## src/rtl/adc_pkg.sv

```systemverilog
// Shared types and constants for the ADC capture path: FSM states,
// parameter range limits and accumulator sizing.
package adc_pkg;

    typedef enum logic [1:0] {
        IDLE    = 2'd0,
        CAPTURE = 2'd1,
        DONE    = 2'd2
    } state_t;

    localparam int DATAWIDTH_MIN = 1;
    localparam int DATAWIDTH_MAX = 32;
    localparam int DS_PARAM_MIN  = 0;
    localparam int DS_PARAM_MAX  = 8;

    // Summing 2^ds samples of dw bits needs ds extra bits to never wrap.
    function automatic int acc_width(input int dw, input int ds);
        return dw + ds;
    endfunction

endpackage

```

## src/rtl/adc_sample_fifo.sv

```systemverilog
// Synchronous single-clock FIFO with registered read data and registered
// empty/full/count flags that move on the same edge as the pointers.
module adc_sample_fifo #(
    parameter int WIDTH = 14,
    parameter int DEPTH = 64
) (
    input  logic                   clk,
    input  logic                   rst,
    input  logic                   wr_en_i,
    input  logic [WIDTH-1:0]       wr_data_i,
    input  logic                   rd_en_i,
    output logic [WIDTH-1:0]       rd_data_o,
    output logic                   empty_o,
    output logic                   full_o,
    output logic [$clog2(DEPTH):0] count_o,
    output logic                   drop_o
);

    localparam int AW = $clog2(DEPTH);
    localparam int CW = AW + 1;

    logic [WIDTH-1:0] mem_q [DEPTH];
    logic [AW-1:0]    wr_ptr_q, wr_ptr_d;
    logic [AW-1:0]    rd_ptr_q, rd_ptr_d;
    logic [CW-1:0]    count_q, count_d;
    logic             empty_q, empty_d;
    logic             full_q, full_d;
    logic [WIDTH-1:0] rd_data_q, rd_data_d;
    logic             wr_fire, rd_fire;

    // A full FIFO still accepts a write when a pop happens on the same edge.
    assign wr_fire = wr_en_i && (!full_q || rd_en_i);
    assign rd_fire = rd_en_i && !empty_q;
    assign drop_o  = wr_en_i && !wr_fire;

    always_comb begin
        wr_ptr_d  = wr_ptr_q;
        rd_ptr_d  = rd_ptr_q;
        rd_data_d = rd_data_q;
        count_d   = count_q;
        if (wr_fire) begin
            wr_ptr_d = wr_ptr_q + AW'(1);
        end
        if (rd_fire) begin
            rd_ptr_d  = rd_ptr_q + AW'(1);
            rd_data_d = mem_q[rd_ptr_q];
        end
        case ({wr_fire, rd_fire})
            2'b10:   count_d = count_q + CW'(1);
            2'b01:   count_d = count_q - CW'(1);
            default: count_d = count_q;
        endcase
        empty_d = (count_d == '0);
        full_d  = (count_d == CW'(DEPTH));
    end

    always_ff @(posedge clk) begin
        if (wr_fire) begin
            mem_q[wr_ptr_q] <= wr_data_i;
        end
    end

    always_ff @(posedge clk) begin
        if (rst) begin
            wr_ptr_q  <= '0;
            rd_ptr_q  <= '0;
            count_q   <= '0;
            empty_q   <= 1'b1;
            full_q    <= 1'b0;
            rd_data_q <= '0;
        end else begin
            wr_ptr_q  <= wr_ptr_d;
            rd_ptr_q  <= rd_ptr_d;
            count_q   <= count_d;
            empty_q   <= empty_d;
            full_q    <= full_d;
            rd_data_q <= rd_data_d;
        end
    end

    assign rd_data_o = rd_data_q;
    assign empty_o   = empty_q;
    assign full_o    = full_q;
    assign count_o   = count_q;

endmodule

```

## src/rtl/adc_capture.sv

```systemverilog
// ADC capture: input register, 2^DS_PARAM boxcar decimator, fixed-length
// capture FSM and an output FIFO drained by the consumer via rd_en.
module adc_capture
    import adc_pkg::*;
#(
    parameter int DATAWIDTH  = 14,
    parameter int DS_PARAM   = 4,
    parameter int FIFO_DEPTH = 64,
    parameter int CAP_LEN    = 1024
) (
    input  logic                        clk,
    input  logic                        rst,
    input  logic                        start,
    input  logic [DATAWIDTH-1:0]        adc_data,
    input  logic                        adc_or,
    input  logic                        rd_en,
    output logic [DATAWIDTH-1:0]        rd_data,
    output logic                        fifo_empty,
    output logic                        fifo_full,
    output logic [$clog2(FIFO_DEPTH):0] fifo_count,
    output logic                        busy,
    output logic                        done,
    output logic                        overflow,
    output logic                        over_range,
    output state_t                      dbg_state
);

    localparam int ACC_W = acc_width(DATAWIDTH, DS_PARAM);
    localparam int PH_W  = (DS_PARAM == 0) ? 1 : DS_PARAM;
    localparam int WC_W  = $clog2(CAP_LEN + 1);
    localparam logic [PH_W-1:0] PH_LAST = PH_W'((1 << DS_PARAM) - 1);
    localparam logic [WC_W-1:0] WC_LAST = WC_W'(CAP_LEN - 1);

    state_t           state_q, state_d;
    logic [DATAWIDTH-1:0] s_data_q;
    logic             s_or_q;
    logic             s_valid_q;
    logic [ACC_W-1:0] acc_q, acc_d;
    logic [PH_W-1:0]  phase_q, phase_d;
    logic [WC_W-1:0]  wcnt_q, wcnt_d;
    logic             overflow_q, overflow_d;
    logic             over_range_q, over_range_d;

    logic [ACC_W-1:0]     sum;
    logic [DATAWIDTH-1:0] word;
    logic                 capturing;
    logic                 word_valid;
    logic                 fifo_drop;

    // s_valid_q marks s_data_q as a sample taken after start was accepted,
    // so the pre-capture sample in the input register is never accumulated.
    assign capturing  = (state_q == CAPTURE) && s_valid_q;
    assign word_valid = capturing && (phase_q == PH_LAST);
    assign sum        = (phase_q == '0) ? ACC_W'(s_data_q) : acc_q + ACC_W'(s_data_q);
    assign word       = DATAWIDTH'(sum >> DS_PARAM);

    always_comb begin
        state_d      = state_q;
        acc_d        = acc_q;
        phase_d      = phase_q;
        wcnt_d       = wcnt_q;
        overflow_d   = overflow_q;
        over_range_d = over_range_q;
        case (state_q)
            IDLE: begin
                if (start) begin
                    state_d      = CAPTURE;
                    acc_d        = '0;
                    phase_d      = '0;
                    wcnt_d       = '0;
                    overflow_d   = 1'b0;
                    over_range_d = 1'b0;
                end
            end
            CAPTURE: begin
                if (s_or_q) begin
                    over_range_d = 1'b1;
                end
                if (capturing) begin
                    acc_d   = sum;
                    phase_d = (phase_q == PH_LAST) ? '0 : phase_q + PH_W'(1);
                end
                if (word_valid) begin
                    if (fifo_drop) begin
                        overflow_d = 1'b1;
                    end
                    wcnt_d = wcnt_q + WC_W'(1);
                    if (wcnt_q == WC_LAST) begin
                        state_d = DONE;
                    end
                end
            end
            DONE:    state_d = IDLE;
            default: state_d = IDLE;
        endcase
    end

    always_ff @(posedge clk) begin
        if (rst) begin
            state_q      <= IDLE;
            s_data_q     <= '0;
            s_or_q       <= 1'b0;
            s_valid_q    <= 1'b0;
            acc_q        <= '0;
            phase_q      <= '0;
            wcnt_q       <= '0;
            overflow_q   <= 1'b0;
            over_range_q <= 1'b0;
        end else begin
            state_q      <= state_d;
            s_data_q     <= adc_data;
            s_or_q       <= adc_or;
            s_valid_q    <= (state_q == CAPTURE);
            acc_q        <= acc_d;
            phase_q      <= phase_d;
            wcnt_q       <= wcnt_d;
            overflow_q   <= overflow_d;
            over_range_q <= over_range_d;
        end
    end

    // Consumer side: rd_en with fifo_empty=0 pops one word, visible on
    // rd_data after that edge; rd_en while empty is ignored.
    adc_sample_fifo #(
        .WIDTH (DATAWIDTH),
        .DEPTH (FIFO_DEPTH)
    ) u_fifo (
        .clk       (clk),
        .rst       (rst),
        .wr_en_i   (word_valid),
        .wr_data_i (word),
        .rd_en_i   (rd_en),
        .rd_data_o (rd_data),
        .empty_o   (fifo_empty),
        .full_o    (fifo_full),
        .count_o   (fifo_count),
        .drop_o    (fifo_drop)
    );

    assign busy       = (state_q == CAPTURE);
    assign done       = (state_q == DONE);
    assign overflow   = overflow_q;
    assign over_range = over_range_q;
    assign dbg_state  = state_q;

endmodule
```

## config.mk

```make
export PLATFORM = asap7
export DESIGN_NAME = adc_capture
export DESIGN_NICKNAME = d
export VERILOG_FILES = /design/src/rtl/adc_pkg.sv /design/src/rtl/adc_sample_fifo.sv /design/src/rtl/adc_capture.sv
export SDC_FILE = /design/constraint.sdc
export NUM_CORES = 1
export LEC_CHECK = 0
export ABC_AREA = 1
export BUFFER_PORTS_ARGS = -buffer_cell BUFx2_ASAP7_75t_R
export CAP_MARGIN = 20
export CORE_AREA = 1 1 34.7 31.6
export CORNER = BC
export DETAILED_ROUTE_END_ITERATION = 10
export DIE_AREA = 0 0 35.7 32.6
export GPL_TIMING_DRIVEN = 1
export PLACE_DENSITY = 0.9
export SYNTH_ARGS = -nofsm -noshare
export SYNTH_HDL_FRONTEND = slang
export SYNTH_SLANG_ARGS = --single-unit
```

## constraint.sdc

```tcl
# times in ps, capacitances in fF
create_clock -name clk -period 644 [get_ports clk]
set_input_delay 96.6 -clock clk [delete_from_list [all_inputs] [get_ports clk]]
set_output_delay 96.6 -clock clk [all_outputs]
set_load 2 [all_outputs]
```

==> run summary, run 1 <==
outcome = complete, no violations
Post-Syn Area = 680 um2
min-delay src = adc_data[10]
Setup violations, final = 0
crit path kind = flop to flop
Tcrit/Tclk final = 75.2%
RSZ-0062 raised after global routing = false
Clk Latency, worst-skew pair = 84 ps
Yosys top cell by area = DFFHQNx1
M3 WL post-DR = 7.35 mm
DRC = 0
leakage power = 480 nW
Slew Limit Fails = 0
IO Port Bufs = 47
detailed placement HPWL = 9.65 mm
Synth top cells by count = 1156 x AO21x1, 984 x DFFHQNx1, 743 x NOR2x1
htree depth = 2
f_max = 2060 MHz
grt total ovfl = 0
CTS Sinks = 984
yosys warns = 1
Hold EP = s_data_q[10]$_SDFF_PP0_
length in cells of the worst reg-to-reg path = 9
Die Ht = 32.6 um
Worst Path Required = 706 ps
post-DR wirelength/cell = 2.87 um
share of the synthesized area in the top cell type = 42.2%
Post-CTS Setup Bufs = 0
MaxCap Viol Count = 0
root buf cell = BUFx8
reg2reg start = dbg_state[0]$_SDFFE_PP0P_
Synth Flop Type = DFFHQNx1
pwr/cell area = 6450 nW/um2
worst reg-to-reg setup slack = 160 ps
Worst R2R End = u_fifo.mem_q[61][13]$_DFFE_PP_
Post-synth ARST share = 0%
Post-CTS Hold Fix Bufs = 0
layout filler cell count = 4775
vias = 46100
GR Util All Layers = 15.2%
Mapped Cells = 5258
CTS tree = built
setup clock skew after layout = 12.0 ps
final WL = 15.2 mm
layout cell share with drive strength beyond 1 = 17.6%
Worst-Margin Slew = 316 ps
antenna cells = 0
Startpoint Class = flop
final core utilization = 66.4%
clock-pin slew on the worst setup and hold paths = 16 ps
first-pass GRT wire length = 22.7 mm
Setup Total Neg Slack = 0 ps
clk buf depth = 3
final hold vios = 0
area grow syn2layout = 0.217%
Placeable Area = 1030 um2
number of global-route vias before repair = 40600
Initial Util = 66.2%
Die ar. = 1160 um2
Synth Net Count = 5279
largest net degree at the start of global routing = 126
DRT Pass-1 Iters = 4
largest cells by area after synthesis = DFFHQNx1 42%, AO21x1 15%, NOR2x1 9.6%
Mean Syn Cell Area = 0.129 um2
Ports = 48
crit-path max FO = 36
Layout Nets = 4993
Worst Hold Class = primary input to flop
most frequent cell after synthesis = AO21x1
die width = 35.7 um
CP Capture Type = flop
WL M2 = 5.12 mm
Rows = 113
register bit total from synthesis = 984
sequential element share of the synthesized area = 42.2%
DRT iter0 DRCs = 1343
slew margin rel. = 1.13%
Worst Path Arrival = 546 ps
CTS Buf Count = 47
Synth cell types = 43
Hold Path Cell Cnt = 2
crit path time final = 484 ps
Routed Antenna Nets = 0
M4 wire len = 2.34 mm
Max VDD drop = 0.00354 V
gpl congestion = 0.620
Vias per Instance = 8.71
Resized cells post-CTS = 0
-- how the worst max path moves through the flow --
stage / start / end / slack, ps / cells past startpoint
floorplan: rd_en / u_fifo.empty_o$_SDFF_PP1_ / 346 / 12
global placement: dbg_state[0]$_SDFFE_PP0P_ / u_fifo.mem_q[30][5]$_DFFE_PP_ / 198 / 9
detailed placement: dbg_state[0]$_SDFFE_PP0P_ / u_fifo.mem_q[30][4]$_DFFE_PP_ / 192 / 9
CTS: dbg_state[0]$_SDFFE_PP0P_ / u_fifo.mem_q[30][5]$_DFFE_PP_ / 181 / 9
global route: dbg_state[0]$_SDFFE_PP0P_ / u_fifo.mem_q[61][8]$_DFFE_PP_ / 157 / 9
finish: dbg_state[0]$_SDFFE_PP0P_ / u_fifo.mem_q[61][13]$_DFFE_PP_ / 160 / 9
-- worst max-delay path, cell delays in order, from the launching register on --
cell	delay, ps
DFFHQNx1	59
INVx3	18
AND3x1	60
NAND2x1	26
NOR2x2	36
BUFx3	49
AND3x1	99
INVx1	33
AND2x2	26
AOI21x1	8
-- through the flow --
| stage | cells | total power, mW | hold slack, ps | area [um2] | worst slack (ps) |
|---|---|---|---|---|---|
| after global placement | 5205 | 2.75 | 36.1 | 660 | 198 |
| final | 5292 | 4.39 | 23.9 | 681 | 160 |
| after CTS | 5291 | 4.38 | 19.9 | 681 | 181 |
| after detailed placement | 5205 | 2.76 | 37.0 | 660 | 192 |
| after global routing | 5292 | 4.45 | 19.7 | 681 | 157 |
| after floorplan | 5258 | 2.71 | 33.8 | 680 | 346 |
-- per-layer routing --
metal,track usage [%],up-vias,part of all wire [%]
M4,4.25,339,15
M2,37.0,24900,34
M6,0.165,0,0.17
M1,-,17000,-
M7,0,-,0
M5,2.64,16,2.4
M3,30.5,3799,48
-- sequential cells by signal (all words and copies together), names as in the netlist --
name and flops:
u_fifo.mem_q 896, u_fifo.rd_data_o 14, u_fifo.wr_ptr_q 6, u_fifo.count_o 7, dbg_state 2, s_or_q 1
overflow 1, phase_q 4, u_fifo.rd_ptr_q 6, wcnt_q 11, over_range 1, s_data_q 14
u_fifo.full_o 1, u_fifo.empty_o 1, acc_q 18, s_valid_q 1
-- where the power goes --
| group | switching, mW | internal (mW) | total (mW) |
|---|---|---|---|
| clock network | 0.823 | 0.895 | 1.72 |
| logic | 0.242 | 0.118 | 0.360 |
| registers | 0.0154 | 2.30 | 2.32 |
| total | 1.08 | 3.31 | 4.39 |
-- layout make-up --
type	instances	area [um2]	share of cell area, %
well taps	283	8.25	1.21
multi-input cells	3476	339	49.7
clock inverters	16	1.53	0.225
inverters	355	15.9	2.33
clock buffers	70	20.0	2.93
flip-flops and latches	984	287	42.1
repair buffers	108	9.81	1.44
-- cells by family (layout without fill, tap and decap cells) --
kind of cell / count (synthesis) / count (layout) / synth area share [%]
buffers and inverters: 798 / 549 / 7.97
and+or+nand+nor: 1305 / 1305 / 17.2
xor gates and xnor gates: 33 / 33 / 0.785
adders and majority gates: 5 / 5 / 0.118
DFF: 984 / 984 / 42.2
AOI/OAI and AO/OA: 2133 / 2133 / 31.7
-- layout by cell type, fill, tap and decap left out, types with 14 or more instances in the layout --
master    netlist  final
AO21x1       1156   1155
DFFHQNx1      984    982
NOR2x1        743    742
AOI21x1       413    413
INVx1         342    336
AND2x2        288    288
OA21x2        271    271
OAI21x1       143    143
AND3x1        120    120
NAND2x1        87     86
AO221x1        72     72
BUFx2         273     50
BUFx3          85     46
BUFx16f         0     45
OA22x2         21     21
XOR2x2         21     21
OR4x1          21     21
OA211x2        19     19
INVx3           1     17
AOI221x1       15     15
BUFx6f         43     14
Power figures use the tool's default switching activity.
==> run 2, diff against run 1 <==
CORE_AREA = 1 1 35.8 32.5   (was 1 1 34.7 31.6)
DIE_AREA = 0 0 36.8 33.5   (was 0 0 35.7 32.6)
PLACE_DENSITY = 0.85   (was 0.9)
clock period = 485 ps   (was 644 ps; I/O delays follow)
==> run summary, run 2 (synthesized netlist as in run 1, its figures left out) <==
M4 wire len = 2.31 mm
Worst Path Arrival = 536 ps
CTS Buf Count = 47
Crit path largest cell delay = 62 ps
antenna cells = 0
DRT iter0 DRCs = 1268
vias = 46000
M3 WL post-DR = 7.16 mm
leakage power = 486 nW
Setup Total Neg Slack = 0 ps
htree depth = 2
root buf cell = BUFx8
final WL = 15.0 mm
max reg flops = 896
CTS Sinks = 984
post-DR wirelength/cell = 2.80 um
Total Power = 5.67 mW
slowest CP cell = DFFHQNx3
worst-path cell chain = INVx3 -> BUFx24 -> BUFx16f -> AO21x1 -> AO21x1 -> NOR2x1 -> NOR2x1 -> AOI21x1 -> AOI21x1 -> AOI21x1
violated checks = max-slew violations
Max VDD drop = 0.00432 V
layout cell share with drive strength beyond 1 = 18.7%
CTS tree = built
Worst Path Required = 552 ps
Storage cell area = 287 um2
most common cell after layout, fill and taps aside = AO21x1
CP Capture Type = flop
crit path time final = 469 ps
reg2reg start = u_fifo.rd_ptr_q[0]$_SDFFE_PP0P_
Slew Limit Fails = 60
crit path kind = flop to flop
first-pass GRT wire length = 22.5 mm
clock-pin slew on the worst setup and hold paths = 16 ps
RSZ-0062 raised after global routing = false
setup clock skew after layout = 10.7 ps
largest net degree at the start of global routing = 223
Ports = 48
DRC = 0
f_max = 2130 MHz
outcome = finished with violations
die width = 36.8 um
slew margin rel. = -30.7%
number of global-route vias before repair = 40200
WL M2 = 5.31 mm
Initial Util = 62.5%
area grow syn2layout = 0.933%
Vias per Instance = 8.56
detailed placement HPWL = 9.44 mm
crit-path max FO = 118
Resized cells post-CTS = 0
pwr/cell area = 8270 nW/um2
IO Port Bufs = 47
worst reg-to-reg setup slack = 16 ps
Worst-Margin Slew = 418 ps
Final Cell Area = 686 um2
Die Ht = 33.5 um
Routed Antenna Nets = 0
Rows = 116
final hold vios = 0
most frequent cells in the layout = 1155 x AO21x1, 982 x DFFHQNx1, 742 x NOR2x1
Setup violations, final = 0
Buf+Inv Stages, Crit Path = 3
top flop regs = u_fifo.mem_q (896), acc_q (18)
Die ar. = 1230 um2
layout filler cell count = 5189
Worst Setup EP = u_fifo.rd_data_o[12]$_SDFFE_PP0P_
Top reg by flops = u_fifo.mem_q
Layout Nets = 5064
cell depth of the worst setup path = 10
gpl congestion = 0.599
GR Util All Layers = 14.3%
DRT Pass-1 Iters = 5
MaxCap Viol Count = 0
Startpoint Class = flop
Worst Hold Class = primary input to flop
Worst R2R End = u_fifo.rd_data_o[12]$_SDFFE_PP0P_
length in cells of the worst reg-to-reg path = 10
grt total ovfl = 0
delay-heaviest family, CP = compound AO/OA/AOI/OAI gates
Multi-input gate area = 339 um2
clk buf depth = 3
Placeable Area = 1090 um2
Clk Latency, worst-skew pair = 82 ps
CP dominant cell by count = AOI21x1
Tcrit/Tclk final = 96.6%
DP Area = 666 um2
crit path from = u_fifo.rd_ptr_q[0]$_SDFFE_PP0P_
==> run 2: changes by cell type in the layout (fill, tap and decap cells not counted) <==
cell | previous run | this run
BUFx12 | 9 | 5
BUFx2 | 50 | 72
BUFx24 | 5 | 1
BUFx3 | 46 | 90
BUFx4f | 4 | 10
BUFx6f | 14 | 25
INVx3 | 17 | 11
==> run 2: layout make-up <==
class,instances,area share (%)
multi-input cells,3476,49.4
flip-flops and latches,984,41.8
clock buffers,74,2.63
repair buffers,179,2.45
inverters,355,2.32
well taps,291,1.24
clock inverters,10,0.159
==> run 2: power breakdown <==
| part | switching [mW] | internal (mW) |
|---|---|---|
| sequential | 0.0135 | 3.06 |
| combinational | 0.325 | 0.169 |
| clock | 1.07 | 1.04 |
==> run 2: what timing repair did <==
| action | 4_1_cts | 5_1_grt |
|---|---|---|
| setup buffers | 0 | 0 |
| endpoints found under the hold margin | 15 | 0 |
| hold buffers | 15 | 0 |
==> run 2: worst reg2reg max path: stages, from the launching register on <==
cell and delay (ps):
DFFHQNx3 62, INVx3 16, BUFx24 28, BUFx16f 75
AO21x1 191, AO21x1 18, NOR2x1 10, NOR2x1 15
AOI21x1 14, AOI21x1 15, AOI21x1 12
==> run 2: metrics by stage <==
stage | utilization, % | instances | setup slack, ps | hold slack [ps]
final | 63.1 | 5369 | 16.3 | 14.4
after global routing | 63.1 | 5369 | 35.3 | 10.3
after CTS | 63.1 | 5368 | 71.3 | 8.28
after detailed placement | 61.2 | 5269 | 81.2 | 35.1
after global placement | 61.2 | 5269 | 86.9 | 34.8
after floorplan | - | 5258 | 206 | 33.8
==> run 2: per-layer routing <==
metal / share of wire (%) / global-route usage [%]
M2: 35 / 35.8
M3: 48 / 28.8
M4: 15 / 3.37
M5: 1.6 / 1.60
M6: 0.033 / 0
M7: 0 / 0
==> run 2: worst min-delay path by stage <==
stage / cells after the start / from / endpoint
floorplan: 1 / u_fifo.mem_q[31][5]$_DFFE_PP_ / u_fifo.mem_q[31][5]$_DFFE_PP_
global placement: 1 / u_fifo.mem_q[19][8]$_DFFE_PP_ / u_fifo.mem_q[19][8]$_DFFE_PP_
detailed placement: 1 / u_fifo.mem_q[31][5]$_DFFE_PP_ / u_fifo.mem_q[31][5]$_DFFE_PP_
CTS: 3 / adc_or / s_or_q$_SDFF_PP0_
global route: 3 / adc_data[11] / s_data_q[11]$_SDFF_PP0_
finish: 3 / adc_data[11] / s_data_q[11]$_SDFF_PP0_
==> run 3, diff against run 2 <==
--- a/config.mk
+++ b/config.mk
@@ -9,8 +9,8 @@
 export BUFFER_PORTS_ARGS = -buffer_cell BUFx2_ASAP7_75t_R
 export CAP_MARGIN = 20
-export CORE_AREA = 1 1 35.8 32.5
+export CORE_AREA = 1.2 1.2 36 32.7
 export CORNER = BC
 export DETAILED_ROUTE_END_ITERATION = 10
-export DIE_AREA = 0 0 36.8 33.5
+export DIE_AREA = 0 0 37.2 33.9
 export GPL_TIMING_DRIVEN = 1
 export PLACE_DENSITY = 0.85
==> constraint.sdc (replaced) <==
# times in ps, capacitances in fF
create_clock -name clk -period 485 [get_ports clk]
set_input_delay 24.25 -clock clk [delete_from_list [all_inputs] [get_ports clk]]
set_output_delay 24.25 -clock clk [all_outputs]
set_load 2 [all_outputs]
==> run summary, run 3 (synthesized netlist as in run 1, its figures left out) <==
top flop regs = u_fifo.mem_q (896), acc_q (18)
Post-CTS Setup Bufs = 0
grt total ovfl = 0
Worst Hold Class = primary input to flop
most frequent cells in the layout = 1155 x AO21x1, 982 x DFFHQNx1, 742 x NOR2x1
final hold vios = 0
die width = 37.2 um
layout cell share with drive strength beyond 1 = 19.6%
Max VDD drop = 0.00354 V
worst-path cell chain = INVx3 -> AND3x1 -> NAND2x1 -> NOR2x2 -> BUFx3 -> AND3x1 -> INVx1 -> AND2x2 -> AOI21x1
IO Port Bufs = 47
Vias per Instance = 8.59
Initial Util = 62.5%
Routed Antenna Nets = 0
Setup violations, final = 0
delay-heaviest family, CP = simple AND/OR/NAND/NOR gates
crit path time final = 402 ps
clk buf depth = 3
largest net degree at the start of global routing = 133
minimum hold slack = 8.91 ps
Placeable Area = 1090 um2
DRC = 0
DRT Pass-1 Iters = 4
Hold Path Cell Cnt = 5
max reg flops = 896
vias = 46600
final WL = 15.3 mm
root buf cell = BUFx8
most common cell after layout, fill and taps aside = AO21x1
RSZ-0062 raised after global routing = false
f_max = 2490 MHz
final core utilization = 63.6%
GR Util All Layers = 14.1%
area grow syn2layout = 1.72%
setup clock skew after layout = 10.8 ps
leakage power = 489 nW
Clk Latency, worst-skew pair = 82 ps
Multi-input gate area = 339 um2
Rows = 116
Worst R2R End = u_fifo.mem_q[17][7]$_DFFE_PP_
min-delay src = rd_en
detailed placement HPWL = 9.55 mm
antenna cells = 0
Die ar. = 1260 um2
Layout Nets = 5123
Storage cell area = 287 um2
Setup Total Neg Slack = 0 ps
CTS Sinks = 984
Crit path largest cell delay = 76 ps
Buf+Inv Stages, Crit Path = 3
post-DR wirelength/cell = 2.82 um
outcome = complete, no violations
Worst Path Required = 549 ps
Die Ht = 33.9 um
slowest CP cell = AND3x1
clock-pin slew on the worst setup and hold paths = 16 ps
Hold EP = u_fifo.rd_ptr_q[1]$_SDFFE_PP0P_
Slew Limit Fails = 0
worst reg-to-reg setup slack = 83 ps
MaxCap Viol Count = 0
DRT iter0 DRCs = 1288
Top reg by flops = u_fifo.mem_q
gpl congestion = 0.592
crit path kind = flop to flop
Worst Path Arrival = 465 ps
CP Capture Type = flop
CTS tree = built
crit-path max FO = 33
length in cells of the worst reg-to-reg path = 9
reg2reg start = dbg_state[0]$_SDFFE_PP0P_
crit path from = dbg_state[0]$_SDFFE_PP0P_
Worst-Margin Slew = 231 ps
first-pass GRT wire length = 22.9 mm
layout filler cell count = 5182
Tcrit/Tclk final = 82.8%
htree depth = 2
Startpoint Class = flop
CP dominant cell by count = AND3x1
Ports = 48
CTS Buf Count = 47
pwr/cell area = 8380 nW/um2
number of global-route vias before repair = 40800
slew margin rel. = 27.9%
[run 3: cell count changes in the layout (fill, tap and decap cells not counted), sizes merged]
cell  before  now
BUF      253  312
[run 3: how the worst max path moves through the flow]
stage | slack (ps) | endpoint | cells past startpoint
after floorplan | 206 | u_fifo.empty_o$_SDFF_PP1_ | 14
after global placement | 97 | u_fifo.mem_q[17][4]$_DFFE_PP_ | 9
after detailed placement | 92 | u_fifo.mem_q[17][4]$_DFFE_PP_ | 9
after CTS | 82 | u_fifo.mem_q[17][7]$_DFFE_PP_ | 9
after global routing | 71 | u_fifo.mem_q[17][7]$_DFFE_PP_ | 9
final | 83 | u_fifo.mem_q[17][7]$_DFFE_PP_ | 9
[run 3: final cells by class]
type	count	area share [%]
sequential	984	41.5
inverter	355	2.30
tap	291	1.23
clock inverter	10	0.150
clock buffer	74	2.82
multi-input combinational	3476	49.0
timing repair buffer	238	3.00
[run 3: routing by layer]
metal | track usage (%) | vias up | wire, um
M2 | 35.0 | 25500 | 5410
M6 | 0 | 0 | 3
M1 | - | 17300 | -
M5 | 1.79 | 4 | 274
M4 | 3.56 | 247 | 2340
M7 | 0 | - | 0
M3 | 28.3 | 3581 | 7290
[run 3: metrics by stage]
stage	setup WS [ps]	power, mW	cell area [um2]	std cells
6_report	83.2	5.80	692	5428
4_1_cts	82.4	5.78	691	5427
2_1_floorplan	206	3.60	680	5258
3_5_place_dp	91.6	3.67	665	5261
3_3_place_gp	97.5	3.67	664	5259
5_1_grt	71.0	5.87	692	5428
[run 3: worst min-delay path: stages]
cell	delay [ps]
BUFx2	10
BUFx2	13
BUFx2	14
AND3x1	15
OA211x2	22
[run 3: power by group]
group	total (mW)	switching, mW	internal (mW)	leakage, nW
Sequential	3.07	0.0179	3.06	129
Clock	2.22	1.08	1.14	19.8
Combinational	0.504	0.328	0.176	340
Total	5.80	1.43	4.37	489
[run 3: repair_timing]
item / 4_1_cts / 5_1_grt
hold endpoints to repair: 30 / 0
hold buffers: 82 / 0
gates resized for setup: 0 / 0
